[config.mk]
export PLATFORM = ihp-sg13g2
export DESIGN_NAME = gcore_seq
export DESIGN_NICKNAME = d
export VERILOG_FILES = /design/src/rtl/gcore_seq.sv
export SDC_FILE = /design/constraint.sdc
export NUM_CORES = 1
export LEC_CHECK = 0
export BUFFER_PORTS_ARGS = -buffer_cell sg13g2_buf_4
export CAP_MARGIN = 0
export CORE_AREA = 20 20 83 86
export DETAILED_ROUTE_END_ITERATION = 8
export DIE_AREA = 0 0 103 106
export PLACE_DENSITY = 0.53
export SLEW_MARGIN = 10
export SYNTH_ARGS = -nofsm -noshare
export SYNTH_HDL_FRONTEND = slang
export SYNTH_SLANG_ARGS = --single-unit
[constraint.sdc]
create_clock -name clk -period 1.1 [get_ports clk]
set_clock_uncertainty 0.15 [all_clocks]
set_input_delay 0.055 -clock clk [delete_from_list [all_inputs] [get_ports clk]]
set_output_delay 0.055 -clock clk [all_outputs]
set_load 0.05 [all_outputs]
[src/rtl/gcore_seq.sv]
// Multi-cycle fetch/decode/execute sequencer for the GCore accumulator datapath.
// Optional single-step control is enabled by defining GCORE_SEQ_STEP_EN.
module gcore_seq (
  input  logic       clk,
  input  logic       rst_n,
`ifdef GCORE_SEQ_STEP_EN
  input  logic       step_mode,
  input  logic       step,
`endif
  output logic       mem_req,
  output logic       mem_we,
  output logic       mem_sel,
  input  logic       mem_ready,
  input  logic [7:0] mem_rdata,
  input  logic       acc_zero,
  output logic [7:0] ir,
  output logic       pc_inc,
  output logic       pc_load,
  output logic       opnd_load,
  output logic       acc_write,
  output logic [1:0] acc_dst,
  output logic [2:0] alu_op,
  output logic       illegal,
  output logic [2:0] state
);

  typedef enum logic [2:0] {
    S_IDLE   = 3'b000,
    S_FETCH  = 3'b001,
    S_DECODE = 3'b010,
    S_OPND   = 3'b011,
    S_EXEC   = 3'b100,
    S_MEM    = 3'b101,
    S_WB     = 3'b110
  } state_t;

  state_t     cur, nxt;
  state_t     done_st;
  logic       go_fetch;
  logic [7:0] ir_q;

  logic is_nop, is_jump, is_save, is_load, is_loadi, is_sll, is_alu, is_bz, is_ill;

`ifdef GCORE_SEQ_STEP_EN
  assign done_st  = step_mode ? S_IDLE : S_FETCH;
  assign go_fetch = !step_mode || step;
`else
  assign done_st  = S_FETCH;
  assign go_fetch = 1'b1;
`endif

  always_comb begin
    is_nop   = 1'b0;
    is_jump  = 1'b0;
    is_save  = 1'b0;
    is_load  = 1'b0;
    is_loadi = 1'b0;
    is_sll   = 1'b0;
    is_alu   = 1'b0;
    is_bz    = 1'b0;
    is_ill   = 1'b0;
    case (ir_q[7:4])
      4'b0000: is_nop   = 1'b1;
      4'b0001: is_jump  = 1'b1;
      4'b0010: is_save  = 1'b1;
      4'b0011: is_load  = 1'b1;
      4'b0100: is_loadi = 1'b1;
      4'b0101: is_sll   = 1'b1;
      4'b1111: is_bz    = 1'b1;
      4'b0110, 4'b0111, 4'b1101: is_ill = 1'b1;
      default: is_alu   = 1'b1;
    endcase
  end

  always_ff @(posedge clk or negedge rst_n) begin
    if (!rst_n) begin
      cur  <= S_IDLE;
      ir_q <= '0;
    end else begin
      cur <= nxt;
      if (cur == S_FETCH && mem_ready)
        ir_q <= mem_rdata;
    end
  end

  always_comb begin
    nxt = cur;
    case (cur)
      S_IDLE:   if (go_fetch) nxt = S_FETCH;
      S_FETCH:  if (mem_ready) nxt = S_DECODE;
      S_DECODE: begin
        if (is_nop || is_ill) nxt = done_st;
        else if (is_sll)      nxt = S_EXEC;
        else                  nxt = S_OPND;
      end
      S_OPND:   if (mem_ready) nxt = (is_save || is_load || is_alu) ? S_MEM : S_EXEC;
      S_EXEC:   nxt = done_st;
      S_MEM:    if (mem_ready) nxt = is_save ? done_st : S_WB;
      S_WB:     nxt = done_st;
      default:  nxt = S_IDLE;
    endcase
  end

  always_comb begin
    mem_req   = 1'b0;
    mem_we    = 1'b0;
    mem_sel   = 1'b0;
    pc_inc    = 1'b0;
    pc_load   = 1'b0;
    opnd_load = 1'b0;
    acc_write = 1'b0;
    illegal   = 1'b0;
    case (cur)
      S_FETCH: begin
        mem_req = 1'b1;
        pc_inc  = mem_ready;
      end
      S_DECODE: illegal = is_ill;
      S_OPND: begin
        mem_req   = 1'b1;
        pc_inc    = mem_ready;
        opnd_load = mem_ready;
      end
      S_EXEC: begin
        pc_load   = is_jump || (is_bz && acc_zero);
        acc_write = is_loadi || is_sll;
      end
      S_MEM: begin
        mem_req = 1'b1;
        mem_sel = 1'b1;
        mem_we  = is_save;
      end
      S_WB:    acc_write = 1'b1;
      default: ;
    endcase
  end

  // Source select is a pure decode of ir so it is valid wherever acc_write fires.
  always_comb begin
    acc_dst = 2'b00;
    if (is_loadi)    acc_dst = 2'b01;
    else if (is_alu) acc_dst = 2'b10;
    else if (is_sll) acc_dst = 2'b11;
  end

  assign ir     = ir_q;
  assign alu_op = ir_q[6:4];
  assign state  = cur;

endmodule

[ihp-sg13g2_excerpts/config.mk]
# From ihp-sg13g2/config.mk (excerpt)
# The design's config.mk overrides what is set with ?=.
export DONT_USE_CELLS += \
sg13g2_lgcp_1 \
sg13g2_sighold \
sg13g2_slgcp_1 \
sg13g2_dfrbp_2
export IO_PLACER_V ?= Metal2
export IO_PLACER_H ?= Metal3
export MIN_ROUTING_LAYER    ?= Metal2
export MAX_ROUTING_LAYER    ?= Metal5
[ihp-sg13g2_excerpts/tech.lef]
# From ihp-sg13g2/lef/sg13g2_tech.lef (excerpt)
LAYER Metal2
  TYPE ROUTING ;
  DIRECTION VERTICAL ;
  PITCH 0.48 ;
  WIDTH 0.20 ;
END Metal2
LAYER Metal3
  TYPE ROUTING ;
  DIRECTION HORIZONTAL ;
  PITCH 0.42 ;
  WIDTH 0.20 ;
END Metal3
LAYER Metal4
  TYPE ROUTING ;
  DIRECTION VERTICAL ;
  PITCH 0.48 ;
  WIDTH 0.20 ;
END Metal4
LAYER Metal5
  TYPE ROUTING ;
  DIRECTION HORIZONTAL ;
  PITCH 0.42 ;
  WIDTH 0.20 ;
END Metal5
# From ihp-sg13g2/lef/sg13g2_stdcell.lef (excerpt)
SITE CoreSite
  CLASS CORE ;
  SIZE 0.48 BY 3.78 ;
END CoreSite
[ihp-sg13g2_excerpts/setRC.tcl]
# From ihp-sg13g2/setRC.tcl (excerpt)
# kohm/um and pF/um, for estimates until the routed wires are extracted.
set_layer_rc -layer Metal2 -resistance 2.53519E-03 -capacitance 1.69121E-04
set_layer_rc -layer Metal3 -resistance 1.54329E-03 -capacitance 1.82832E-04
set_layer_rc -layer Metal4 -resistance 6.31424E-04 -capacitance 1.66454E-04
set_layer_rc -layer Metal5 -resistance 6.84051E-04 -capacitance 8.57431E-05
set_wire_rc -signal -resistance 2.07259E-03 -capacitance 1.73072E-04
set_wire_rc -clock -resistance 2.48603E-03 -capacitance 1.44812E-04
[ihp-sg13g2_excerpts/cells.lib]
/* An excerpt, not the whole library; the values are those that the flow read. Cells: for some kinds
   of gate, the type with the most instances after synthesis of the first run. Some cells of the
   worst setup path after layout of the first run are included. Some of that path's arcs have their
   delay table, with only the index points near the path's slews and loads. Where several tables fit
   an arc's edges, the slowest sets its delay; tables that set no delay on this path are left out.
   Further tables are examples, with their first few index points only. Everything else is left out.
   */
/* ihp-sg13g2/lib/sg13g2_stdcell_typ_1p20V_25C.lib */
library (sg13g2_stdcell_typ_1p20V_25C) {
  delay_model : table_lookup;
  capacitive_load_unit (1,pf);
  leakage_power_unit : "1pW";
  time_unit : "1ns";
  voltage_unit : "1V";
  nom_temperature : 25;
  nom_voltage : 1.2;
  operating_conditions (sg13g2_stdcell_typ_1p20V_25C) {
    process : 1;
    temperature : 25;
    voltage : 1.2;
  }
  power_lut_template (POWER_7x7ds1) {
    variable_1 : input_transition_time;
    variable_2 : total_output_net_capacitance;
  }
  lu_table_template (TIMING_DELAY_7x7ds1) {
    variable_1 : input_net_transition;
    variable_2 : total_output_net_capacitance;
  }
  power_lut_template (passive_POWER_7x1ds1) {
    variable_1 : input_transition_time;
  }
  cell (sg13g2_a21oi_1) {
    area : 9.072;
    cell_leakage_power : 114.477;
    pin (Y) {
      direction : "output";
      function : "!((A1*A2)+B1)";
      internal_power () {
        related_pin : "B1";
        rise_power (POWER_7x7ds1) {
          index_1 ("0.0186, 0.0966");
          index_2 ("0.001, 0.0234, 0.039");
          values ( \
            "0.00220478, 0.00264468, 0.0026041", \
            "0.00214634, 0.00240001, 0.00244723" \
          );
        }
      }
    }
    pin (A1) {
      direction : "input";
      capacitance : 0.00301392;
    }
    pin (A2) {
      direction : "input";
      capacitance : 0.00304949;
    }
    pin (B1) {
      direction : "input";
      capacitance : 0.00287829;
    }
  }
  cell (sg13g2_buf_1) {
    area : 7.2576;
    pin (X) {
      direction : "output";
      function : "A";
      timing () {
        related_pin : "A";
        timing_sense : positive_unate;
        timing_type : combinational;
        cell_rise (TIMING_DELAY_7x7ds1) {
          index_1 ("0.174, 0.3294");
          index_2 ("0.001, 0.0234");
          values ( \
            "0.103788, 0.170779", \
            "0.132908, 0.202704" \
          );
        }
        cell_fall (TIMING_DELAY_7x7ds1) {
          index_1 ("0.0186, 0.0966");
          index_2 ("0.001, 0.0234, 0.039");
          values ( \
            "0.0526983, 0.107891, 0.142774", \
            "0.0854813, 0.142136, 0.177085" \
          );
        }
      }
    }
    pin (A) {
      direction : "input";
      capacitance : 0.00226339;
    }
  }
  cell (sg13g2_dfrbpq_1) {
    area : 48.9888;
    cell_leakage_power : 510.516;
    pin (Q) {
      direction : "output";
      function : "IQ";
    }
    pin (CLK) {
      direction : "input";
      capacitance : 0.00276968;
      internal_power () {
        rise_power (passive_POWER_7x1ds1) {
          index_1 ("0.0186, 0.0966, 0.174");
          values ( \
            "0.0110468, 0.0106605, 0.0106869" \
          );
        }
      }
    }
    pin (D) {
      direction : "input";
      capacitance : 0.00141962;
    }
    pin (RESET_B) {
      direction : "input";
      capacitance : 0.00508666;
    }
    ff (IQ,IQN) {
      clear : "RESET_B'";
      clocked_on : "CLK";
      next_state : "D";
    }
  }
  cell (sg13g2_dfrbpq_2) {
    area : 50.8032;
    pin (Q) {
      direction : "output";
      function : "IQ";
      timing () {
        related_pin : "CLK";
        timing_sense : non_unate;
        timing_type : rising_edge;
        cell_fall (TIMING_DELAY_7x7ds1) {
          index_1 ("0.0186, 0.0966, 0.174");
          index_2 ("0.001, 0.0468");
          values ( \
            "0.166796, 0.229169", \
            "0.204373, 0.266674", \
            "0.229688, 0.291984" \
          );
        }
      }
    }
    pin (CLK) {
      direction : "input";
      capacitance : 0.00277906;
    }
    pin (D) {
      direction : "input";
      capacitance : 0.00142328;
    }
    pin (RESET_B) {
      direction : "input";
      capacitance : 0.00513072;
    }
    ff (IQ,IQN) {
      clear : "RESET_B'";
      clocked_on : "CLK";
      next_state : "D";
    }
  }
  cell (sg13g2_mux2_2) {
    area : 19.9584;
    pin (X) {
      direction : "output";
      function : "(!S*A0)+(S*A1)";
      timing () {
        related_pin : "S";
        timing_sense : negative_unate;
        timing_type : combinational;
        when : "(A0 * !A1)";
        cell_fall (TIMING_DELAY_7x7ds1) {
          index_1 ("0.0186, 0.0966, 0.174");
          index_2 ("0.001, 0.0468");
          values ( \
            "0.15996, 0.238554", \
            "0.193317, 0.272163", \
            "0.214624, 0.293276" \
          );
        }
      }
    }
    pin (A0) {
      direction : "input";
      capacitance : 0.00277208;
    }
    pin (A1) {
      direction : "input";
      capacitance : 0.00287527;
    }
    pin (S) {
      direction : "input";
      capacitance : 0.00504218;
    }
  }
  cell (sg13g2_nand2_1) {
    area : 7.2576;
    cell_leakage_power : 81.2456;
    pin (Y) {
      direction : "output";
      function : "!(A*B)";
    }
    pin (A) {
      direction : "input";
      capacitance : 0.00288593;
    }
    pin (B) {
      direction : "input";
      capacitance : 0.00297812;
    }
  }
  cell (sg13g2_nor2_1) {
    area : 7.2576;
    cell_leakage_power : 82.9235;
    pin (Y) {
      direction : "output";
      function : "!(A+B)";
    }
    pin (A) {
      direction : "input";
      capacitance : 0.00304068;
    }
    pin (B) {
      direction : "input";
      capacitance : 0.00291906;
    }
  }
  cell (sg13g2_nor3_2) {
    area : 16.3296;
    pin (Y) {
      direction : "output";
      function : "!(A+B+C)";
      timing () {
        related_pin : "A";
        timing_sense : negative_unate;
        timing_type : combinational;
        cell_rise (TIMING_DELAY_7x7ds1) {
          index_1 ("0.0186, 0.0966");
          index_2 ("0.001, 0.0468, 0.078");
          values ( \
            "0.0698204, 0.274513, 0.411829", \
            "0.0948904, 0.301871, 0.439684" \
          );
        }
      }
    }
    pin (A) {
      direction : "input";
      capacitance : 0.00575969;
    }
    pin (B) {
      direction : "input";
      capacitance : 0.0057518;
    }
    pin (C) {
      direction : "input";
      capacitance : 0.00557185;
    }
  }
  cell (sg13g2_o21ai_1) {
    area : 9.072;
    cell_leakage_power : 126.64;
    pin (Y) {
      direction : "output";
      function : "!((A1+A2)*B1)";
    }
    pin (A1) {
      direction : "input";
      capacitance : 0.00337155;
    }
    pin (A2) {
      direction : "input";
      capacitance : 0.0033406;
    }
    pin (B1) {
      direction : "input";
      capacitance : 0.00320963;
    }
  }
}
# Use of the excerpt's cells after synthesis of the first run
synth_cell_usage:
  columns: ["cell", "count", "area_um2"]
  rows:
  - ["dfrbpq_1", 11, 538.9]
  - ["a21oi_1", 7, 63.5]
  - ["nand2_1", 7, 50.8]
  - ["o21ai_1", 6, 54.4]
  - ["nor2_1", 6, 43.5]
  - ["buf_1", 3, 21.8]
  - ["mux2_2", 1, 20.0]
  - ["nor3_2", 1, 16.3]
  - ["other types (17)", 37, 410.0]
  - ["total", 79, 1219.2]

# Slew, load and delay along the final worst setup path of the first run
# Extracted parasitics: loads include the wires, and delays are computed at the effective capacitance, not at the whole load.
layout_launch:
  path_kind: "flip-flop to flip-flop"
  launch_clk_at_ns: 0.1573
layout_path_arcs:
  columns: ["cell", "arc", "edges", "wire_delay_in_ns", "input_transition_ns", "load_cap_pF", "arc_delay_ns", "t_out_ns"]
  rows:
  - ["dfrbpq_2", "CLK -> Q", "rise -> fall", 0.0000, 0.0568, 0.0329, 0.2280, 0.3853]
  - ["buf_1", "A -> X", "fall -> fall", 0.0003, 0.0630, 0.0066, 0.0854, 0.4710]
  - ["nor3_2", "A -> Y", "fall -> rise", 0.0001, 0.0309, 0.0266, 0.1882, 0.6593]
  - ["buf_1", "A -> X", "rise -> rise", 0.0002, 0.1974, 0.0055, 0.1216, 0.7811]
  - ["mux2_2", "S -> X", "rise -> fall", 0.0000, 0.0379, 0.0020, 0.1699, 0.9510]
layout_path_end:
  t_arrival_ns: 0.9511
  required_time_ns: 0.9984
  slack_ns: 0.0474

==> results of run 1 <==
layer usage:
metal | vias to the layer above | share of wire (%) | global-route usage, %
Metal1 | 405 | - | -
Metal2 | 325 | 58 | 11.1
Metal3 | 9 | 40 | 6.25
Metal4 | 0 | 1.9 | 0
Metal5 | - | 0 | 0
area by class of cell:
cell class	count	area, µm²	share of cell area, %
clock buffers	3	27.2	1.24
inverters	7	43.5	1.98
repair buffers	65	918	41.8
multi-input cells	57	650	29.6
clock inverters	1	5.44	0.248
flip-flops and latches	11	552	25.1
layout by cell type (no fill, tap or decap), types with 5 or more instances in the layout:
cell type,count
buf_4,29
buf_1,14
dlygate4sd3_1,9
buf_8,9
buf_2,7
dfrbpq_2,7
a21oi_1,6
o21ai_1,6
nor2b_2,5
nand2_1,5
inv_1,5
where the power goes:
part,switching [mW],internal (mW)
clock network,0.0763,0.0571
registers,0.136,0.824
logic,1.07,0.849
logic make-up after synthesis:
| group | after synthesis |
|---|---|
| compound gates | 19 |
| flops | 11 |
| buf+inv | 11 |
| mux | 5 |
| simple gates | 33 |
flip-flops by register name, indices dropped and copies added (netlist names):
register,cells
ir,8
state,3
synth_stat cells (all sizes together):
cell type	n
nand3	2
nand2	8
nor3	3
nand2b	5
buf	4
inv	7
or3	1
a221oi	1
dfrbpq	11
a21oi	7
and2	1
nor2b	5
nand4	1
mux2	5
o21ai	6
a22oi	2
nor4	1
nor2	6
a21o	3
timing repair:
| item | 4_1_cts | 5_1_grt |
|---|---|---|
| hold buffers | 9 | 0 |
| setup buffers | 5 | 8 |
| gates resized for setup | 6 | 14 |
| endpoints found under the setup margin | 6 | 8 |
| endpoints found under the hold margin | 12 | 0 |
| pin swaps | 1 | 5 |
path summary, 6_finish.rpt:
path                                 startpoint  slack [ns]                    to
setup reg to reg           state[1]$_DFFE_PN0P_        0.05     ir[0]$_DFFE_PN0P_
setup / recovery           state[1]$_DFFE_PN0P_        0.05     ir[0]$_DFFE_PN0P_
hold reg to reg               ir[1]$_DFFE_PN0P_        0.18     ir[1]$_DFFE_PN0P_
min in group asynchronous                 rst_n        0.30     ir[7]$_DFFE_PN0P_
max in group asynchronous                 rst_n        0.24     ir[0]$_DFFE_PN0P_
hold / removal                        mem_ready        0.01  state[2]$_DFFE_PN0P_
worst min-delay path, cell delays in order:
cell and delay (ns):
buf_4 0.08, a21o_1 0.10, o21ai_1 0.05
==> impl_metrics.toml, run 1 <==
[global_routing]
globalRouteOverflowTotal = 0
grt_use_total_pct = 4.16
antenna_found_initial = 0
grt_max_degree = 9
grt_pass1_wl_mm = 4.98
grt_pass1_vias = 770

[setup_path]
slowest_delay_ns = 0.23
crit_family = "flip-flops"
crit_path_cell_trace = "buf_1 > nor3_2 > buf_1 > mux2_2"
path_depth = 4
cp-end-kind = "flop"
worstPathRequired_ns = 1.00
cp_common_cell = "buf_1"
worst-path-buf-inv = 2
path_max_fanout = 7
cp_data_arrival_time_ns = 0.95
critPathLaunchType = "flop"
slowest_stage = "dfrbpq_2"
critPathKind = "reg -> reg"
reg2reg_depth = 4

[timing]
rsz0062_at_grt = "yes"
maxSlewViolCount = 0
worst_slack_ns = 0.0474
timing.slew.headroom_pct = 92.1
holdWs_ns = 0.0106
timing.fmax_mhz = 950
min_period_ns = 1.05
drv_fanout = 0
setup_tns_ns = 0
setup_viol_count_final = 0
worstMarginPinSlew_ns = 0.197
period_share_pct = 95.7
hold_viol = 0

[finish]
fin_area_um2 = 2200
final_net_count = 157
finalCoreUtilization_pct = 58.2
diodes = 0
final_cells = 144
area_delta_synth_final_pct = 80.1
drive_gt1_share_pct = 50.7
nFillCells = 216

[place]
post-place-ws_ns = 0.0767
place_hpwl_mm = 2.55
dp.cells = 118
gp_congestion = 0.494
portBuffers = 35
dpl-instance-area_um2 = 1800

[yosys]
ys_ff_latch = 11
synthCells = 79
yosysTopAreaCell = "dfrbpq_1"
synth-xor-area-share_pct = 0
synth_comb_area_leader = "simple AND/OR/NAND/NOR gates"
yosysWarnings = 1
synthMuxAreaShare_pct = 7.59
postSynthAreaPerCell_um2 = 15.4
synth_nets = 91
ys_types = 25
yosys.area.top_type_share_pct = 44.2
synth_area_leaders = "dfrbpq_1 44%, mux2_1 6.0%, a21oi_1 5.2%"
syn-cell-area_um2 = 1220
synth_simple_gate_area_share_pct = 25.4
synth-compound-area-share_pct = 15.8
synth-seq-area-share_pct = 44.2

[route]
final_antenna_net_count = 0
wl_per_cell_um = 22.8
dr_wl_metal3_mm = 1.32
wl_metal4_um = 63
drt_first_iter_violations = 46
routed_wirelength_mm = 3.29
vias = 739
metal2_length_mm = 1.90
drt_pass1_iterations = 4
vias_per_cell = 5.13
remaining_drc_errors = 0

[clock_network]
cts_tree = "built"
htree_levels = 1
clock_latency_ns = 0.16
clk_pin_slew_worst_paths_ns = 0.06
cts-root-buf = "buf_2"
cts_num_sinks = 11
clockBufferDepth = 2
cts_buffers = 3

[flow_run]
cap_viol_max_count = 0

[floorplanning]
tap_cells = 0
fp-row-count = 16
start_util_pct = 32.3
die_area_um2 = 10900
fp.dieH_um = 106
core_area_um2 = 3770
die_width_um = 103
io-pin-count = 36

[power]
vdd_ir_drop_max_mv = 10.0
power_mw = 3.01
powerDensity_nw_per_um2 = 1370
leakage_nw = 119

[worst_hold_path]
hold_class = "in -> reg"
holdPathStages = 3

[outcome]
outcome = "finished clean"
Note: power is estimated with default switching activity, not from simulation.
==> run 2: changes to the inputs <==
==> constraint.sdc (replaced) <==
create_clock -name clk -period 1 [get_ports clk]
set_clock_uncertainty 0.15 [all_clocks]
set_input_delay 0.05 -clock clk [delete_from_list [all_inputs] [get_ports clk]]
set_output_delay 0.05 -clock clk [all_outputs]
set_load 0.05 [all_outputs]
==> run 2 against run 1 <==
Effect of this change: the flow now finishes with violations (negative setup slack); global-route usage grew 0.16 points; non-clock buffer count up 6; worst hold slack better by 0.0073 ns; clock-buffer cell count did not move; via count increased by 2.7%; sequential share of layout area decreased by 1.4 points; final area up 5.9%; power up 15%; first-iteration DRC count rose by 87%; critical endpoint is now mem_we; largest cell class unchanged; largest power group unchanged.
==> impl_metrics.toml, run 2 (synthesized netlist as in run 1, its figures left out) <==
[floorplanning]
io-pin-count = 36
fp.dieH_um = 106
tap_cells = 0
die_area_um2 = 10900
fp-row-count = 16
start_util_pct = 32.3
core_area_um2 = 3770
die_width_um = 103

[global_routing]
antenna_found_initial = 0
grt_max_degree = 9
grtUsagemetal4_pct = 0
metal2_usage_pct = 13.2
metal3_usage_pct = 5.30
grt.busiest_layer = "Metal2"
grt_pass1_wl_mm = 5.21
grt_pass1_vias = 764
grt_use_total_pct = 4.33
globalRouteOverflowTotal = 0

[place]
portBuffers = 35
post-place-ws_ns = 0.0301
dp.cells = 122
gp_congestion = 0.487
place_hpwl_mm = 2.63

[setup_path]
critPathKind = "reg -> out"
cp-end-kind = "output pin"
slowest_delay_ns = 0.23
cp_data_arrival_time_ns = 0.88
rrSetupSlack_ns = -0.02
worstReg2RegEnd = "ir[0]$_DFFE_PN0P_"
path_max_fanout = 7
worst-path-buf-inv = 2
crit_path_cell_trace = "buf_1 > nor4_2 > nor2b_2 > buf_8"
crit_family = "simple AND/OR/NAND/NOR gates"
r2r-start = "state[1]$_DFFE_PN0P_"
crit_start = "ir[6]$_DFFE_PN0P_"
reg2reg_depth = 5
slowest_stage = "dfrbpq_2"
critPathLaunchType = "flop"
worstPathRequired_ns = 0.80

[power]
internal_power_mw = 2.01
powerDensity_nw_per_um2 = 1490
clkPwrFrac_pct = 4.5
seqPwrFrac_pct = 30.1
power_frac_comb_pct = 65.4
leakage_nw = 112
p_switching_mw = 1.45
vdd_ir_drop_max_mv = 15.9
swShare_pct = 41.9

[finish]
drive_gt1_share_pct = 53.3
final_cell_mix = "28 x buf_4, 14 x buf_1, 11 x buf_8"
final_net_count = 163
nFillCells = 217
multi_input_area_um2 = 659
area_delta_synth_final_pct = 90.6
largest_reg_flops = 8
diodes = 0
ff_latch_area_um2 = 552
final_common_cell = "buf_4"
final_cells = 150

[clock_network]
cts_buffers = 3
clock_latency_ns = 0.16
cts_tree = "built"
clk_pin_slew_worst_paths_ns = 0.07
cts_num_sinks = 11
clockBufferDepth = 2
cts-root-buf = "buf_2"
htree_levels = 1

[timing]
period_share_pct = 108
rsz0062_at_grt = "yes"
hold_viol = 0
maxSlewViolCount = 0
worstMarginPinSlew_ns = 0.162
timing.slew.headroom_pct = 93.5
setup_viol_count_final = 15
worst_slack_ns = -0.0759
min_period_ns = 1.08
drv_fanout = 0
timing.fmax_mhz = 929

[route]
drt_pass1_iterations = 4
vias_per_cell = 5.06
drt_first_iter_violations = 86
routed_wirelength_mm = 3.53
final_antenna_net_count = 0
remaining_drc_errors = 0
wl_per_cell_um = 23.5
vias = 759

[flow_run]
cap_viol_max_count = 0

[worst_hold_path]
holdPathStages = 4
hold_class = "in -> reg"
worstHoldStart = "mem_ready"
min_to = "state[2]$_DFFE_PN0P_"

[outcome]
violations = "negative setup slack"
outcome = "finished, violations left"
-- run 2: routing by layer --
layer / vias to the layer above / routed length, µm
Metal1: 417 / -
Metal2: 330 / 2180
Metal3: 12 / 1260
Metal4: 0 / 89
Metal5: - / 0
-- run 2: worst max path at each step --
stage,depth (start not counted),end
after floorplan,4,acc_write
after detailed placement,5,state[1]$_DFFE_PN0P_
after global placement,5,state[2]$_DFFE_PN0P_
after global routing,5,illegal
after CTS,4,mem_we
final,4,mem_we
-- run 2: timing repair --
item	4_1_cts	5_1_grt
gates resized for setup	15	16
setup buffers	8	8
hold buffers	10	0
endpoints found under the hold margin	15	0
pin swaps	8	9
setup endpoints to repair	7	18
-- run 2: power groups by stage --
stage	clock, mW	sequential, mW	combinational (mW)
floorplan	0	1.42	0.832
global placement	0	1.05	1.91
detailed placement	0	1.06	1.91
CTS	0.165	1.04	2.10
global route	0.183	1.06	2.39
finish	0.157	1.04	2.27
-- run 2: worst register-to-register path: stages (launching register included) --
cell,delay [ns]
dfrbpq_2,0.23
buf_1,0.08
buf_2,0.08
nor3_2,0.09
buf_8,0.11
mux2_2,0.18
-- run 2: through the flow --
| stage | area [µm²] | TNS, ns | hold slack (ns) | utilization (%) | power [mW] |
|---|---|---|---|---|---|
| global placement | 1850 | 0 | 0.0587 | 49.1 | 2.96 |
| CTS | 2190 | -0.310 | 0.0109 | 57.9 | 3.31 |
| detailed placement | 1850 | 0 | 0.0619 | 49.1 | 2.97 |
| finish | 2320 | -0.340 | 0.0179 | 61.6 | 3.47 |
| floorplan | 1270 | -0.302 | -0.00439 | - | 2.25 |
| global route | 2320 | -1.31 | 0.0149 | 61.6 | 3.64 |
-- run 2: area by class of cell --
type                    instances  share of cell area [%]
repair buffers                 71                    44.7
multi-input cells              57                    28.3
flip-flops and latches         11                    23.7
inverters                       7                    1.80
clock buffers                   3                    1.17
clock inverters                 1                   0.234
==> run 3: changes to the inputs <==
--- a/config.mk
+++ b/config.mk
@@ -7,9 +7,10 @@
 export LEC_CHECK = 0
 export BUFFER_PORTS_ARGS = -buffer_cell sg13g2_buf_4
 export CAP_MARGIN = 0
-export CORE_AREA = 20 20 83 86
+export CORE_AREA = 18 18 81 84
+export CTS_BUF_LIST = sg13g2_buf_4 sg13g2_buf_8 sg13g2_buf_16
 export DETAILED_ROUTE_END_ITERATION = 8
-export DIE_AREA = 0 0 103 106
+export DIE_AREA = 0 0 99 102
 export PLACE_DENSITY = 0.53
 export SLEW_MARGIN = 10
 export SYNTH_ARGS = -nofsm -noshare
==> run 3 against run 2 <==
Effect of this change: the flow still finishes with violations (negative setup slack); sequential power hardly changed; via count is 3.7% higher; sequential cell count stayed put.
==> impl_metrics.toml, run 3 (synthesized netlist as in run 1, its figures left out) <==
[outcome]
outcome = "finished, violations left"
violations = "negative setup slack"

[power]
powerDensity_nw_per_um2 = 1520
vdd_ir_drop_max_mv = 16.0
leakage_nw = 127
power_mw = 3.70

[route]
remaining_drc_errors = 0
drt_pass1_iterations = 4
routed_wirelength_mm = 3.40
wl_per_cell_um = 21.9
vias_per_cell = 5.08
vias = 787
drt_first_iter_violations = 14
final_antenna_net_count = 0

[finish]
final_net_count = 168
finalCoreUtilization_pct = 60.9
largest_reg_flops = 8
nFillCells = 204
final_cell_mix = "32 x buf_4, 15 x buf_1, 13 x buf_8"
area_delta_synth_final_pct = 100
final_common_cell = "buf_4"
drive_gt1_share_pct = 59.4
diodes = 0

[flow_run]
cap_viol_max_count = 0

[timing]
setup_viol_count_final = 8
period_share_pct = 108
hold_viol = 0
drv_fanout = 0
worst_slack_ns = -0.0810
worstMarginPinSlew_ns = 0.150
timing.slew.headroom_pct = 94.0
maxSlewViolCount = 0
setup_tns_ns = -0.458
min_period_ns = 1.08
rsz0062_at_grt = "yes"
timing.fmax_mhz = 925

[worst_hold_path]
worstHoldStart = "mem_ready"
hold_class = "in -> reg"

[floorplanning]
start_util_pct = 30.4
tap_cells = 0
fp.dieH_um = 102
fp-row-count = 17
die_area_um2 = 10100
io-pin-count = 36
core_area_um2 = 4010
die_width_um = 99

[global_routing]
grt_pass1_wl_mm = 5.28
grt_max_degree = 8
grt_pass1_vias = 775
antenna_found_initial = 0
globalRouteOverflowTotal = 0
grt_use_total_pct = 4.85

[setup_path]
path_max_fanout = 4
crit_start = "ir[5]$_DFFE_PN0P_"
r2r-start = "ir[5]$_DFFE_PN0P_"
critPathLaunchType = "flop"
worstPathRequired_ns = 0.80
cp-end-kind = "output pin"
critPathKind = "reg -> out"
cp_data_arrival_time_ns = 0.88

[clock_network]
cts_num_sinks = 11
clockBufferDepth = 2
cts-root-buf = "buf_4"
cts_buffers = 3
clock_latency_ns = 0.17
clk_pin_slew_worst_paths_ns = 0.04
htree_levels = 1
cts_tree = "built"

[place]
gp_congestion = 0.494
portBuffers = 35
place_hpwl_mm = 2.51
[run 3: cell count changes in the layout (fill, tap and decap cells not counted), moves of 2 or more]
cell	change
a21oi_1	-4
inv_2	+2
buf_8	+2
buf_4	+4
a21oi_2	+4
inv_1	-2
[run 3: layout make-up]
| class | instances | area (µm²) | area share (%) |
|---|---|---|---|
| inverters | 7 | 45.4 | 1.86 |
| repair buffers | 76 | 1110 | 45.5 |
| multi-input cells | 57 | 684 | 28.0 |
| clock inverters | 1 | 5.44 | 0.223 |
| clock buffers | 3 | 43.5 | 1.78 |
| flip-flops and latches | 11 | 552 | 22.6 |
[run 3: per-layer routing]
| layer | track usage [%] | part of all wire, % | wire (µm) |
|---|---|---|---|
| Metal4 | 0 | 0.82 | 28 |
| Metal3 | 7.13 | 39 | 1310 |
| Metal2 | 12.8 | 61 | 2050 |
| Metal5 | 0 | 0 | 0 |
[run 3: stage by stage]
| stage | area (µm²) | hold WS [ns] | setup slack, ns | cells |
|---|---|---|---|---|
| after detailed placement | 1850 | 0.0618 | 0.0227 | 122 |
| final | 2440 | 0.00588 | -0.0810 | 155 |
| after global placement | 1850 | 0.0598 | 0.0123 | 122 |
| after floorplan | 1270 | -0.00439 | -0.191 | 79 |
| after global routing | 2440 | 0.0132 | -0.127 | 155 |
| after CTS | 2250 | 0.00386 | -0.0596 | 146 |
[run 3: path summary, 6_finish.rpt]
check	end	cells past startpoint	slack, ns
worst min-delay path	state[2]$_DFFE_PN0P_	3	0.006
worst max-delay path	acc_write	6	-0.08
worst min register to register	ir[3]$_DFFE_PN0P_	1	0.17
min in group asynchronous	ir[5]$_DFFE_PN0P_	2	0.30
worst max register to register	state[2]$_DFFE_PN0P_	6	-0.07
max in group asynchronous	state[2]$_DFFE_PN0P_	3	0.19
[run 3: report_power, final]
group | total, mW | switching (mW) | internal (mW)
sequential | 1.04 | 0.130 | 0.909
clock | 0.210 | 0.0961 | 0.113
combinational | 2.46 | 1.29 | 1.16
total | 3.70 | 1.52 | 2.19
[run 3: what timing repair did]
item | in CTS | in global routing
hold endpoints to repair | 14 | 0
hold buffers | 9 | 0
setup buffers | 11 | 10
endpoints found under the setup margin | 7 | 14
gates resized for setup | 20 | 21
pin swaps | 10 | 17
[run 3: critical path: stages, from the launching register on]
cell and delay [ns]:
dfrbpq_2 0.21, buf_8 0.08, buf_1 0.07, nor2_2 0.07, nor2_2 0.04, nor3_2 0.11, buf_8 0.11
